==> src/rtl/cnn_pkg.sv <==
// Shared index and width helpers for the convolution window path.
// Window element (r, c) sits at bit offset win_idx(n, r, c) * bit_size.
package cnn_pkg;

  function automatic int win_idx(input int n, input int r, input int c);
    return r * n + c;
  endfunction

  function automatic int win_bits(input int n, input int bit_size);
    return bit_size * n * n;
  endfunction

  function automatic int cnt_bits(input int depth);
    return (depth > 1) ? $clog2(depth) : 1;
  endfunction

endpackage

==> src/rtl/window_gen_nxn_line_buffer.sv <==
// One image row of history: read-before-write at the shared column pointer.
// Contents are deliberately not reset; stale data never reaches a valid window.
module line_buffer
  import cnn_pkg::*;
#(
  parameter int Width   = 28,
  parameter int BitSize = 2
) (
  input  logic                       clk,
  input  logic                       shift_en,
  input  logic [cnt_bits(Width)-1:0] ptr,
  input  logic [BitSize-1:0]         wr_data,
  output logic [BitSize-1:0]         rd_data
);

  logic [BitSize-1:0] mem_q [Width];

  assign rd_data = mem_q[ptr];

  always_ff @(posedge clk) begin
    if (shift_en) begin
      mem_q[ptr] <= wr_data;
    end
  end

endmodule

==> src/rtl/window_gen_nxn.sv <==
// Raster-order pixel stream in, every valid NxN window out (stride 1, no padding).
// One output register; in_ready drops only while a presented window is stalled.
module window_gen_nxn
  import cnn_pkg::*;
#(
  parameter int N           = 3,
  parameter int BitSize     = 2,
  parameter int ImageWidth  = 28,
  parameter int ImageHeight = 28
) (
  input  logic                             clk,
  input  logic                             res_n,
  input  logic                             in_valid,
  input  logic [BitSize-1:0]               in_data,
  output logic                             in_ready,
  output logic                             out_valid,
  input  logic                             out_ready,
  output logic [win_bits(N, BitSize)-1:0]  out_data,
  output logic                             frame_done
);

  localparam int WinW = win_bits(N, BitSize);
  localparam int ColW = cnt_bits(ImageWidth);
  localparam int RowW = cnt_bits(ImageHeight);
  localparam logic [ColW-1:0] ColLast  = ColW'(ImageWidth - 1);
  localparam logic [ColW-1:0] ColFirst = ColW'(N - 1);
  localparam logic [RowW-1:0] RowLast  = RowW'(ImageHeight - 1);
  localparam logic [RowW-1:0] RowFirst = RowW'(N - 1);

  logic [ColW-1:0]    col_q, col_d;
  logic [RowW-1:0]    row_q, row_d;
  logic [WinW-1:0]    win_q, win_d;
  logic               out_valid_q, out_valid_d;
  logic               frame_done_q, frame_done_d;
  logic               accept;
  logic [BitSize-1:0] lb_rd   [N-1];
  logic [BitSize-1:0] lb_wr   [N-1];
  logic [BitSize-1:0] new_col [N];

  assign in_ready   = !out_valid_q || out_ready;
  assign accept     = in_valid && in_ready;
  assign out_valid  = out_valid_q;
  assign out_data   = win_q;
  assign frame_done = frame_done_q;

  // Buffer 0 holds the row just above the incoming pixel; higher buffers are older rows.
  for (genvar k = 0; k < N - 1; k++) begin : g_lb
    if (k == 0) begin : g_head
      assign lb_wr[k] = in_data;
    end else begin : g_tail
      assign lb_wr[k] = lb_rd[k-1];
    end

    line_buffer #(
      .Width   (ImageWidth),
      .BitSize (BitSize)
    ) u_line_buffer (
      .clk      (clk),
      .shift_en (accept),
      .ptr      (col_q),
      .wr_data  (lb_wr[k]),
      .rd_data  (lb_rd[k])
    );

    assign new_col[N-2-k] = lb_rd[k];
  end
  assign new_col[N-1] = in_data;

  always_comb begin
    col_d        = col_q;
    row_d        = row_q;
    win_d        = win_q;
    out_valid_d  = out_valid_q;
    frame_done_d = frame_done_q;
    if (accept) begin
      for (int r = 0; r < N; r++) begin
        for (int c = 0; c < N - 1; c++) begin
          win_d[win_idx(N, r, c)*BitSize +: BitSize] = win_q[win_idx(N, r, c + 1)*BitSize +: BitSize];
        end
        win_d[win_idx(N, r, N - 1)*BitSize +: BitSize] = new_col[r];
      end
      // Columns left over from the previous row are flushed by the col qualifier.
      out_valid_d  = (row_q >= RowFirst) && (col_q >= ColFirst);
      frame_done_d = out_valid_d && (row_q == RowLast) && (col_q == ColLast);
      if (col_q == ColLast) begin
        col_d = '0;
        row_d = (row_q == RowLast) ? '0 : row_q + RowW'(1);
      end else begin
        col_d = col_q + ColW'(1);
      end
    end else if (out_ready) begin
      out_valid_d  = 1'b0;
      frame_done_d = 1'b0;
    end
  end

  always_ff @(posedge clk) begin
    if (!res_n) begin
      col_q        <= '0;
      row_q        <= '0;
      win_q        <= '0;
      out_valid_q  <= 1'b0;
      frame_done_q <= 1'b0;
    end else begin
      col_q        <= col_d;
      row_q        <= row_d;
      win_q        <= win_d;
      out_valid_q  <= out_valid_d;
      frame_done_q <= frame_done_d;
    end
  end

endmodule

==> config.mk <==
export PLATFORM = asap7
export DESIGN_NAME = window_gen_nxn
export DESIGN_NICKNAME = d
export VERILOG_FILES = /design/src/rtl/cnn_pkg.sv /design/src/rtl/window_gen_nxn_line_buffer.sv /design/src/rtl/window_gen_nxn.sv
export SDC_FILE = /design/constraint.sdc
export NUM_CORES = 1
export LEC_CHECK = 0
export BUFFER_PORTS_ARGS = -buffer_cell BUFx2_ASAP7_75t_R
export CORE_AREA = 2 2 18.7 23.1
export CORNER = TC
export CTS_CLUSTER_DIAMETER = 5
export DETAILED_ROUTE_END_ITERATION = 8
export DIE_AREA = 0 0 20.7 25.1
export PLACE_DENSITY_LB_ADDON = 0.12
export REMOVE_ABC_BUFFERS = 1
export SLEW_MARGIN = 20
export SYNTH_ARGS = -nofsm -noshare
export SYNTH_HDL_FRONTEND = slang
export SYNTH_HIERARCHICAL = 1
export SYNTH_MINIMUM_KEEP_SIZE = 0
export SYNTH_SLANG_ARGS = --single-unit
==> constraint.sdc <==
# times in ps, capacitances in fF
create_clock -name clk -period 530 [get_ports clk]
set_input_delay 26.5 -clock clk [delete_from_list [all_inputs] [get_ports clk]]
set_output_delay 26.5 -clock clk [all_outputs]
set_load 1 [all_outputs]
# Yosys cells after proc, flatten, opt, wreduce, memory -nomap -nowiden

Memory sizes are Yosys's and may differ from the RTL's. A register that Yosys moved wholly into a read port is not among the register bits.
Cells that the tools add are included.

Add/subtract/negate cells: 2
$lt $le $gt $ge: 2
Equal/unequal tests: 2
Muxes and demuxes: 9
Reductions and logical operators: 9

Operators with widths:

| operator                                             | count |
|---|---|
| two-way mux 5 bit                                    | 4 |
| adder 5 x 1 -> 5 bit (second input constant)         | 2 |
| equality test 5 bit (second input constant)          | 2 |
| >= comparator 5 x 2 -> 1 bit (second input constant) | 2 |
| two-way mux 1 bit                                    | 5 |
| logical AND 1 bit                                    | 4 |
| zero test 1 bit                                      | 2 |
| AND reduction 2 bit                                  | 1 |
| nonzero test 2 bit                                   | 1 |
| logical OR 1 bit                                     | 1 |

Bits in registers: 30
Bits in writable memories: 112
Input port bits: 6
Output and inout bits: 21
Memories kept: 2

Memories:

| memory                      | words | bits a word | read ports | clocked after Yosys merged registers in | write ports | line                             | source |
|---|---|---|---|---|---|---|---|
| g_lb[0].u_line_buffer.mem_q | 28    | 2           | 1          | 1                                       | 1           | window_gen_nxn_line_buffer.sv:16 | `logic [BitSize-1:0] mem_q [Width];` |
| g_lb[1].u_line_buffer.mem_q | 28    | 2           | 1          | 1                                       | 1           | window_gen_nxn_line_buffer.sv:16 |  |

# Logic depth before layout (Yosys ltp)

Gate-level depths: netlist of run 1.

Depth in word-level cells: 5
Mapped depth: 12
Mapped depth without buffers: 8

# By module

Netlist of run 1, hierarchy kept.

Modules (own cells, without submodules):

| module         | times used | cells each | area an instance (µm²) | sequential area each (µm²) |
|---|---|---|---|---|
| line_buffer    | 2          | 346        | 41.903                 | 16.330 |
| window_gen_nxn | 1          | 154        | 19.173                 | 8.748 |

# Worst setup path after synthesis of run 1

No wires, ideal clock.

Kind: reg2reg
Start point: reg col_q[0]
End point: mem g_lb[1].u_line_buffer.mem_q[23][1]
Library setup time: 5.8 ps
Arrival: 386.1 ps
Required time: 524.2 ps
Slack: 138.1 ps
Stages on the path, launching flop included: 12
Path buffers: 3
Period minus slack after synthesis: 391.9 ps
Cell sequence: DFFHQNx1 INVx1 INVx2 BUFx6f OA211x2 AO21x1 AO22x1 OR4x1 BUFx2 BUFx2 AND3x1 AO21x1

RTL lines:

| item                   | line                             | source |
|---|---|---|
| from (decl)            | window_gen_nxn.sv:30             | `logic [ColW-1:0] col_q, col_d;` |
| from (signal assigned) | window_gen_nxn.sv:105            | `col_q <= col_d;` |
| to (decl)              | window_gen_nxn_line_buffer.sv:16 |  |

Straight into the memory's write port.

# Final worst setup path of run 1

Start point: reg col_q[1]
End point: mem g_lb[1].u_line_buffer.mem_q[20][1]

Straight into the memory's write port.

==> results of run 1 <==
worst max path at each step:
| stage | end | slack (ps) |
|---|---|---|
| global placement | out_data[5] | 90 |
| floorplan | out_data[10] | -225 |
| finish | g_lb[1].u_line_buffer/mem_q[20][1] | 94 |
| global route | g_lb[1].u_line_buffer/mem_q[20][0] | 74 |
| CTS | out_data[5] | 88 |
| detailed placement | out_data[5] | 94 |
sequential cells by signal, summed over array words and instances (netlist names):
register,flops
col_q,5
frame_done,1
g_lb.u_line_buffer/mem_q,112
out_data,18
out_valid,1
row_q,5
where the power goes:
part           switching, W  internal (W)  leakage, nW
combinational     0.0000682     0.0000594         63.8
sequential        0.0000146      0.000354         31.2
clock              0.000131      0.000199         7.99
logic make-up (layout without fill, tap and decap cells):
logic type | count (synthesis) | count (layout)
xor gates and xnor gates | 3 | 3
AOI/OAI and AO/OA | 240 | 240
buffers and inverters | 160 | 173
DFF | 142 | 142
and+or+nand+nor | 301 | 301
worst max-delay path, cell delays in order, from the launching register on:
cell,delay (ps)
DFFHQNx1,69
INVx3,35
BUFx3,82
INVx1,50
AND3x1,89
AND2x2,48
NOR2x1,12
AO21x1,23
cell usage after synthesis, drive strengths merged:
cell and instances:
DFFHQN 142, NOR2 41, AO21 93, AOI21 9
OA21 66, OR3 6, OR2 8, AO32 2
OR5 1, OAI21 2, AND3 72, NOR3 2
AOI211 4, AND2 15, INV 100, OR4 13
AND5 1, XNOR2 3, NAND2 140, OA211 60
AO22 4, BUF 60, AND4 2
routing by layer:
layer  up-vias  routed length (um)
M7           -                   0
M6           0                   0
M5           0                  31
M4          33                  66
M3         160                1110
M2        3712                 885
M1        2818                   -
per-stage QoR:
| stage | hold slack (ps) | total power (W) | util | setup TNS (ps) | area, um2 |
|---|---|---|---|---|---|
| finish | 9.19 | 0.000827 | 0.321 | 0 | 111 |
| global route | 6.11 | 0.000852 | 0.321 | 0 | 111 |
| CTS | 2.57 | 0.000835 | 0.321 | 0 | 111 |
| detailed placement | 64.9 | 0.000508 | 0.304 | 0 | 105 |
| global placement | 64.9 | 0.000509 | 0.304 | 0 | 105 |
| floorplan | 28.4 | 0.000482 | - | -18076 | 97.7 |
timing repair:
item / in CTS / in global routing
resized for setup: 0 / 0
setup buffers: 0 / 0
setup endpoints to repair: 0 / 0
hold buffers: 4 / 0
endpoints found under the hold margin: 2 / 0
layout make-up:
cell class	instances	area [um2]
sequential	142	41.4
tap	154	4.49
fill	1671	235
multi-input combinational	544	51.8
clock inverter	6	0.481
timing repair buffer	42	3.30
clock buffer	25	5.03
inverter	100	4.45
==> flow_summary.ini, run 1 <==
[status]
status = finished, final reports clean

[sta]
clock.fmax_mhz = 2290
slew_viol_final = 0
post-route-period-util = 0.823
skew_ps = 6.34
finalSetupViolCount = 0
slew_headroom = 0.390
layout_setup_ws_ps = 93.6
hold_viol = 0
fin_crit_ps = 436
tightest_slew_ps = 195
rsz0062_at_grt = no

[setup_path]
rr_endpoint = g_lb[1].u_line_buffer/mem_q[20][1]
startpoint = col_q[1]
reg2reg_depth = 7
reg2reg_from = col_q[1]
required_ps = 609
r2r_setup_slack_ps = 94
worstPathArrival_ps = 515
cp-end-kind = register
startpoint_type = register
path_class = register to register
crit_fanout = 62

[global_route]
grt.total_usage = 0.0490
grt_busiest_layer = M3
gr-total-overflow = 0
grt_pass1_wl_mm = 3.29
grt_pass1_vias = 6357
grtUsagem4 = 0.0111
m3_usage = 0.107
m2_usage = 0.107
grt_max_degree = 63

[min_path]
hold_end = col_q[1]
hold_depth = 2
min_path_type = input port to register
hp-start = res_n

[clock_network]
clkSlewWorstSetupHoldPaths_ps = 15
cts_buffer_depth = 2
cts_tree = built
clock_latency_ps = 85
cts_sinks = 142
ctsRootBufferMaster = BUFx4
numCtsBuffers = 17
cts_max_level = 4

[die]
die_h_um = 25.1
fp-row-count = 77
coreArea_um2 = 346
floorplan.die_area_um2 = 520
die_x_um = 20.7
initial_core_util = 0.298
ios = 27

[synthesis]
synth_xor_area_frac = 0.00467
synthDistinctLibCells = 27
synth_comb_area_leader = simple AND/OR/NAND/NOR gates
synth_area_um2 = 103
synth_top_cell_area_share = 0.402
synthAdderAreaFrac = 0
ys_seq_area_frac = 0.402
syn_area_per_cell_um2 = 0.122
yosys_warnings = 34
synthCells = 846
yosys.area_share.simple = 0.260
synth_area_leaders = DFFHQNx1 (40%), NAND2x1 (12%), AO21x1 (7.9%)
yosysTopAreaCell = DFFHQNx1
ys_ff_latch = 142
synth_compound_area_frac = 0.239

[placed_design]
hpwlAfterDp_mm = 1.37
dp_cells = 978
port_buffers = 26
place_congestion = 0.535
dp_slack_ps = 94.4

[layout]
stdcell_count = 1013
area_delta_synth_final_pct = 7.79
fin_nets = 853
final_common_cell = DFFHQNx1
final_cell_mix = DFFHQNx1 (142), NAND2x1 (140), INVx1 (96), AO21x1 (93), AND3x1 (72)
n_antenna_cell = 0
drive_gt1_frac = 0.267

[power]
ir_drop_v = 0.00265
p_leak_nw = 103
cellPowerDensity_nw_per_um2 = 7450

[detailed_routing]
wl_mm = 2.10
first_iter_violations = 120
vias_per_cell = 6.64
vias = 6723
wire_per_inst_um = 2.07
ant_nets = 0
route.detailed.drc = 0
first_pass_iters = 3

[job]
drv_cap = 0
Power figures use the tool's default switching activity.
==> run 2: changes to the inputs <==
==> constraint.sdc (replaced) <==
# times in ps, capacitances in fF
create_clock -name clk -period 350 [get_ports clk]
set_input_delay 17.5 -clock clk [delete_from_list [all_inputs] [get_ports clk]]
set_output_delay 17.5 -clock clk [all_outputs]
set_load 1 [all_outputs]
==> run 2 against run 1 <==
- via count rose by 1.7%
- fmax rose by 26%
- clock power rose by 68%
- register-to-register slack got worse by 91 ps
- global-route usage barely moved
- sequential share of layout area fell by 1.8 points
- critical path depth rose by 3
- worst hold slack got worse by 2.4 ps
- flip-flop and latch count did not move
==> flow_summary.ini, run 2 (same netlist as run 1, synthesis figures left out) <==
[sta]
clock.fmax_mhz = 2880
holdWs_ps = 6.80
layout_setup_ws_ps = 2.74
slew_viol_final = 0
tightest_slew_ps = 142
slew_headroom = 0.557
fin_crit_ps = 347
skew_ps = 6.51
finalSetupViolCount = 0
rsz0062_at_grt = yes
post-route-period-util = 0.992
hold_viol = 0

[die]
initial_core_util = 0.298
ios = 27
die_h_um = 25.1
fp-row-count = 77
coreArea_um2 = 346
floorplan.die_area_um2 = 520
die_x_um = 20.7

[setup_path]
critPathSlowestCell = DFFHQNx1
cp_common_cell = OA211x2
worstPathArrival_ps = 424
crit_fanout = 40
worstPathCellList = INVx3, BUFx10, BUFx12f, NAND2x1, OA211x2, AOI211x1, AOI21x1, OR4x1, OR2x2, OA211x2
required_ps = 427
startpoint_type = register
cpPeakStageDelay_ps = 61
cp-end-kind = register
path_class = register to register

[layout]
drive_gt1_frac = 0.305
area_delta_synth_final_pct = 13.1
fin_area_um2 = 116
n_antenna_cell = 0
final_cell_mix = DFFHQNx1 (142), NAND2x1 (140), INVx1 (96), AO21x1 (93), AND3x1 (72)
final_common_cell = DFFHQNx1
nFillCells = 1671
stdcell_count = 1058
fin_util = 0.337
max_flop_register = g_lb.u_line_buffer/mem_q
fin_nets = 897
largest_register_ff_count = 112

[global_route]
grt_max_degree = 40
grt.total_usage = 0.0491
gr-total-overflow = 0
grt_pass1_wl_mm = 3.28
grt_pass1_vias = 6355

[clock_network]
cts_tree = built
clkSlewWorstSetupHoldPaths_ps = 16
cts_sinks = 142
clock_latency_ps = 86
cts_max_level = 4
numCtsBuffers = 17
cts_buffer_depth = 2
ctsRootBufferMaster = BUFx4
cts_setup_buffers = 0

[detailed_routing]
ant_nets = 0
maxUsedRoutingLayer = M5
wl_m4_um = 56
vias_per_cell = 6.46
wl_m2_um = 878
route.detailed.drc = 0
first_pass_iters = 3
wire_per_inst_um = 2.00
routed-wl-m3_mm = 1.14
vias = 6837
wl_mm = 2.11
first_iter_violations = 131

[job]
drv_cap = 0

[min_path]
min_path_type = input port to register

[placed_design]
port_buffers = 26
place_congestion = 0.530
dp_cells = 1016
placed_area_um2 = 109
hpwlAfterDp_mm = 1.46
dp_slack_ps = 3.01

[status]
status = finished, final reports clean

[power]
p_leak_nw = 113
cellPowerDensity_nw_per_um2 = 11400
ir_drop_v = 0.00560
run 2: changes by cell type in the layout (fill, tap and decap cells not counted), sizes merged:
cell  before  now
BUF       67  115
INV      106  103
run 2: final cells by class:
type	count	area, um2	share of cell area
Multi-Input combinational cell	544	52.0	0.446
Sequential cell	142	41.4	0.355
Clock buffer	29	5.98	0.0513
Tap cell	154	4.49	0.0386
Timing Repair Buffer	86	7.92	0.0680
Inverter	100	4.45	0.0382
Clock inverter	3	0.248	0.00213
run 2: path summary, 6_finish.rpt:
path              cells past startpoint  slack [ps]                         startpoint                                end
hold / removal                        6           7                          out_ready                         frame_done
setup / recovery                     10           3                           col_q[1]                        out_data[4]
hold reg to reg                       2          65  g_lb[0].u_line_buffer/mem_q[0][1]  g_lb[0].u_line_buffer/mem_q[0][1]
setup reg to reg                     10           3                           col_q[1]                        out_data[4]
run 2: critical path: cells and delay by family (launching register included):
kind                   cells  cell delay, ps
buffers and inverters      3              84
flip-flops                 1              61
AND/OR/NAND/NOR            3              69
AO/OA/AOI/OAI              4             104
run 2: what timing repair did:
action,4_1_cts,5_1_grt
hold endpoints to repair,27,0
hold buffers,9,0
gates resized for setup,3,2
setup endpoints to repair,13,25
gates cloned,0,1
run 2: routing by layer:
| layer | GRT usage | vias to the layer above |
|---|---|---|
| M1 | - | 2906 |
| M2 | 0.102 | 3770 |
| M3 | 0.109 | 124 |
| M4 | 0.0119 | 37 |
| M5 | 0.0142 | 0 |
| M6 | 0 | 0 |
| M7 | 0 | - |
run 2: report_power, final:
part           internal [W]  switching (W)  total, W
clock              0.000357       0.000197  0.000554
combinational      0.000106       0.000106  0.000212
sequential         0.000537      0.0000223  0.000559
total              0.000999       0.000326   0.00133
run 2: per-stage QoR:
step                total power (W)  TNS [ps]
floorplan                  0.000730    -39325
global placement           0.000788         0
detailed placement         0.000787         0
CTS                         0.00134         0
global route                0.00136      -162
finish                      0.00133         0
==> run 3: changes to the inputs <==
--- a/config.mk
+++ b/config.mk
@@ -6,6 +6,7 @@
 export NUM_CORES = 1
 export LEC_CHECK = 0
 export BUFFER_PORTS_ARGS = -buffer_cell BUFx2_ASAP7_75t_R
+export CAP_MARGIN = 30
 export CORE_AREA = 2 2 18.7 23.1
 export CORNER = TC
 export CTS_CLUSTER_DIAMETER = 5
@@ -13,6 +14,7 @@
 export DIE_AREA = 0 0 20.7 25.1
 export PLACE_DENSITY_LB_ADDON = 0.12
 export REMOVE_ABC_BUFFERS = 1
+export SETUP_SLACK_MARGIN = 40.0
 export SLEW_MARGIN = 20
 export SYNTH_ARGS = -nofsm -noshare
 export SYNTH_HDL_FRONTEND = slang
==> run 3 against run 2 <==
- the flow now finishes with violations (negative setup slack)
- core utilization grew 1.2 points
- first-iteration DRC count grew 9.9%
- design area grew 3.6%
- fmax shrank 1.8%
- global-route usage grew 0.063 points
- total power grew 2.5%
- cell count grew 2.0%
- register-to-register slack lost 6 ps
- sequential power is essentially flat
- worst hold slack lost 0.42 ps
- highest routed layer unchanged
==> flow_summary.ini, run 3 (same netlist as run 1, synthesis figures left out) <==
[power]
ir_drop_v = 0.00563
pwr-share-comb = 0.180
pwr-share-clk = 0.408
p_leak_nw = 122
power.net_switching_w = 0.000336
seq_power_share = 0.411
switching_share = 0.248
cellPowerDensity_nw_per_um2 = 11300
internal_power_w = 0.00102

[layout]
n_antenna_cell = 0
register_area_um2 = 41.4
multiInputGateArea_um2 = 52.3
largest_register_ff_count = 112
nFillCells = 1689
drive_gt1_frac = 0.333
final_cell_mix = DFFHQNx1 (142), NAND2x1 (136), INVx1 (94), AO21x1 (93), AND3x1 (69)
fin_nets = 918
area_delta_synth_final_pct = 17.2
final_common_cell = DFFHQNx1
max_flop_register = g_lb.u_line_buffer/mem_q
fin_util = 0.349

[sta]
hold_viol = 0
finalSetupViolCount = 17
slew_viol_final = 0
fin_crit_ps = 354
skew_ps = 6.54
post-route-period-util = 1.01
tightest_slew_ps = 122
layout_setup_ws_ps = -3.65
holdWs_ps = 6.38
clock.fmax_mhz = 2830
rsz0062_at_grt = yes
slew_headroom = 0.619

[clock_network]
cts_sinks = 142
cts_tree = built
clkSlewWorstSetupHoldPaths_ps = 16
ctsRootBufferMaster = BUFx4
cts_buffer_depth = 2
clock_latency_ps = 87
numCtsBuffers = 17
cts_max_level = 4

[setup_path]
reg2reg_from = col_q[1]
cp-end-kind = register
startpoint_type = register
required_ps = 428
startpoint = col_q[1]
path_class = register to register
worstPathArrival_ps = 432
crit_fanout = 11

[min_path]
hp-start = out_ready
min_path_type = input port to register

[die]
floorplan.die_area_um2 = 520
coreArea_um2 = 346
ios = 27
die_h_um = 25.1
fp-row-count = 77
initial_core_util = 0.298
die_x_um = 20.7

[detailed_routing]
route.detailed.drc = 0
ant_nets = 0
first_iter_violations = 144
wl_mm = 2.25
first_pass_iters = 2
vias_per_cell = 6.51
vias = 7021
wire_per_inst_um = 2.09

[global_route]
gr-total-overflow = 0
grt.total_usage = 0.0498
grt_pass1_vias = 6397
grt_pass1_wl_mm = 3.31
grt_max_degree = 42

[placed_design]
port_buffers = 26
place_congestion = 0.530
hpwlAfterDp_mm = 1.46

[job]
drv_cap = 0

[status]
violations = negative setup slack
status = finished, violations left
run 3: cell count changes in the layout (fill, tap and decap cells not counted), moves of 2 or more:
cell	delta
AND3x1	-3
AND3x2	+3
AO22x1	-2
AO22x2	+2
BUFx12f	+8
BUFx4f	+7
BUFx6f	+3
INVx1	-2
NAND2x1	-4
NAND2x2	+4
run 3: what timing repair did:
action | CTS | global route
pin swaps | 0 | 8
resized for setup | 13 | 37
setup endpoints to repair | 56 | 71
hold endpoints to repair | 27 | 0
setup buffers | 2 | 8
hold buffers | 9 | 0
cloned | 2 | 10
run 3: layout make-up:
cell class	count	share of cell area
timing repair buffer	107	0.0975
clock buffer	29	0.0495
multi-input combinational	544	0.433
sequential	142	0.343
inverter	100	0.0372
clock inverter	3	0.00205
tap	154	0.0372
run 3: final timing paths:
check | end | cells after the start | slack, ps
worst max-delay path | out_data[11] | 11 | -4
worst min-delay path | frame_done | 6 | 6
worst max register to register | out_data[11] | 11 | -4
worst min register to register | g_lb[0].u_line_buffer/mem_q[8][0] | 2 | 65
run 3: per-layer routing:
layer | wire length (um) | GRT usage
M7 | 0 | 0
M6 | 0 | 0
M5 | 39 | 0.0142
M4 | 58 | 0.0119
M3 | 1220 | 0.110
M2 | 933 | 0.104
run 3: power groups by stage:
| stage | logic, W | clock network, W | registers [W] |
|---|---|---|---|
| 2_1_floorplan | 0.000158 | 0 | 0.000572 |
| 3_3_place_gp | 0.000213 | 0 | 0.000575 |
| 3_5_place_dp | 0.000212 | 0 | 0.000575 |
| 4_1_cts | 0.000219 | 0.000562 | 0.000560 |
| 5_1_grt | 0.000259 | 0.000577 | 0.000560 |
| 6_report | 0.000245 | 0.000554 | 0.000559 |
run 3: worst max-delay path, cell delays in order (launching register included):
cell      delay [ps]
DFFHQNx1          61
INVx3             15
BUFx6f            22
BUFx12f           21
NAND2x1            9
OA211x2           35
OA21x2            24
OA21x2            23
OR4x1             42
BUFx6f            26
OR2x2             25
OA211x2           35
run 3: through the flow:
step	total power (W)	setup slack (ps)	setup TNS, ps	cell area, um2	std cells
finish	0.00136	-3.65	-25.4	121	1079
global route	0.00140	-11.5	-253	121	1079
CTS	0.00134	0.769	0	117	1061
detailed placement	0.000787	3.01	0	109	1016
global placement	0.000788	6.80	0	109	1016
floorplan	0.000730	-405	-39325	97.7	786
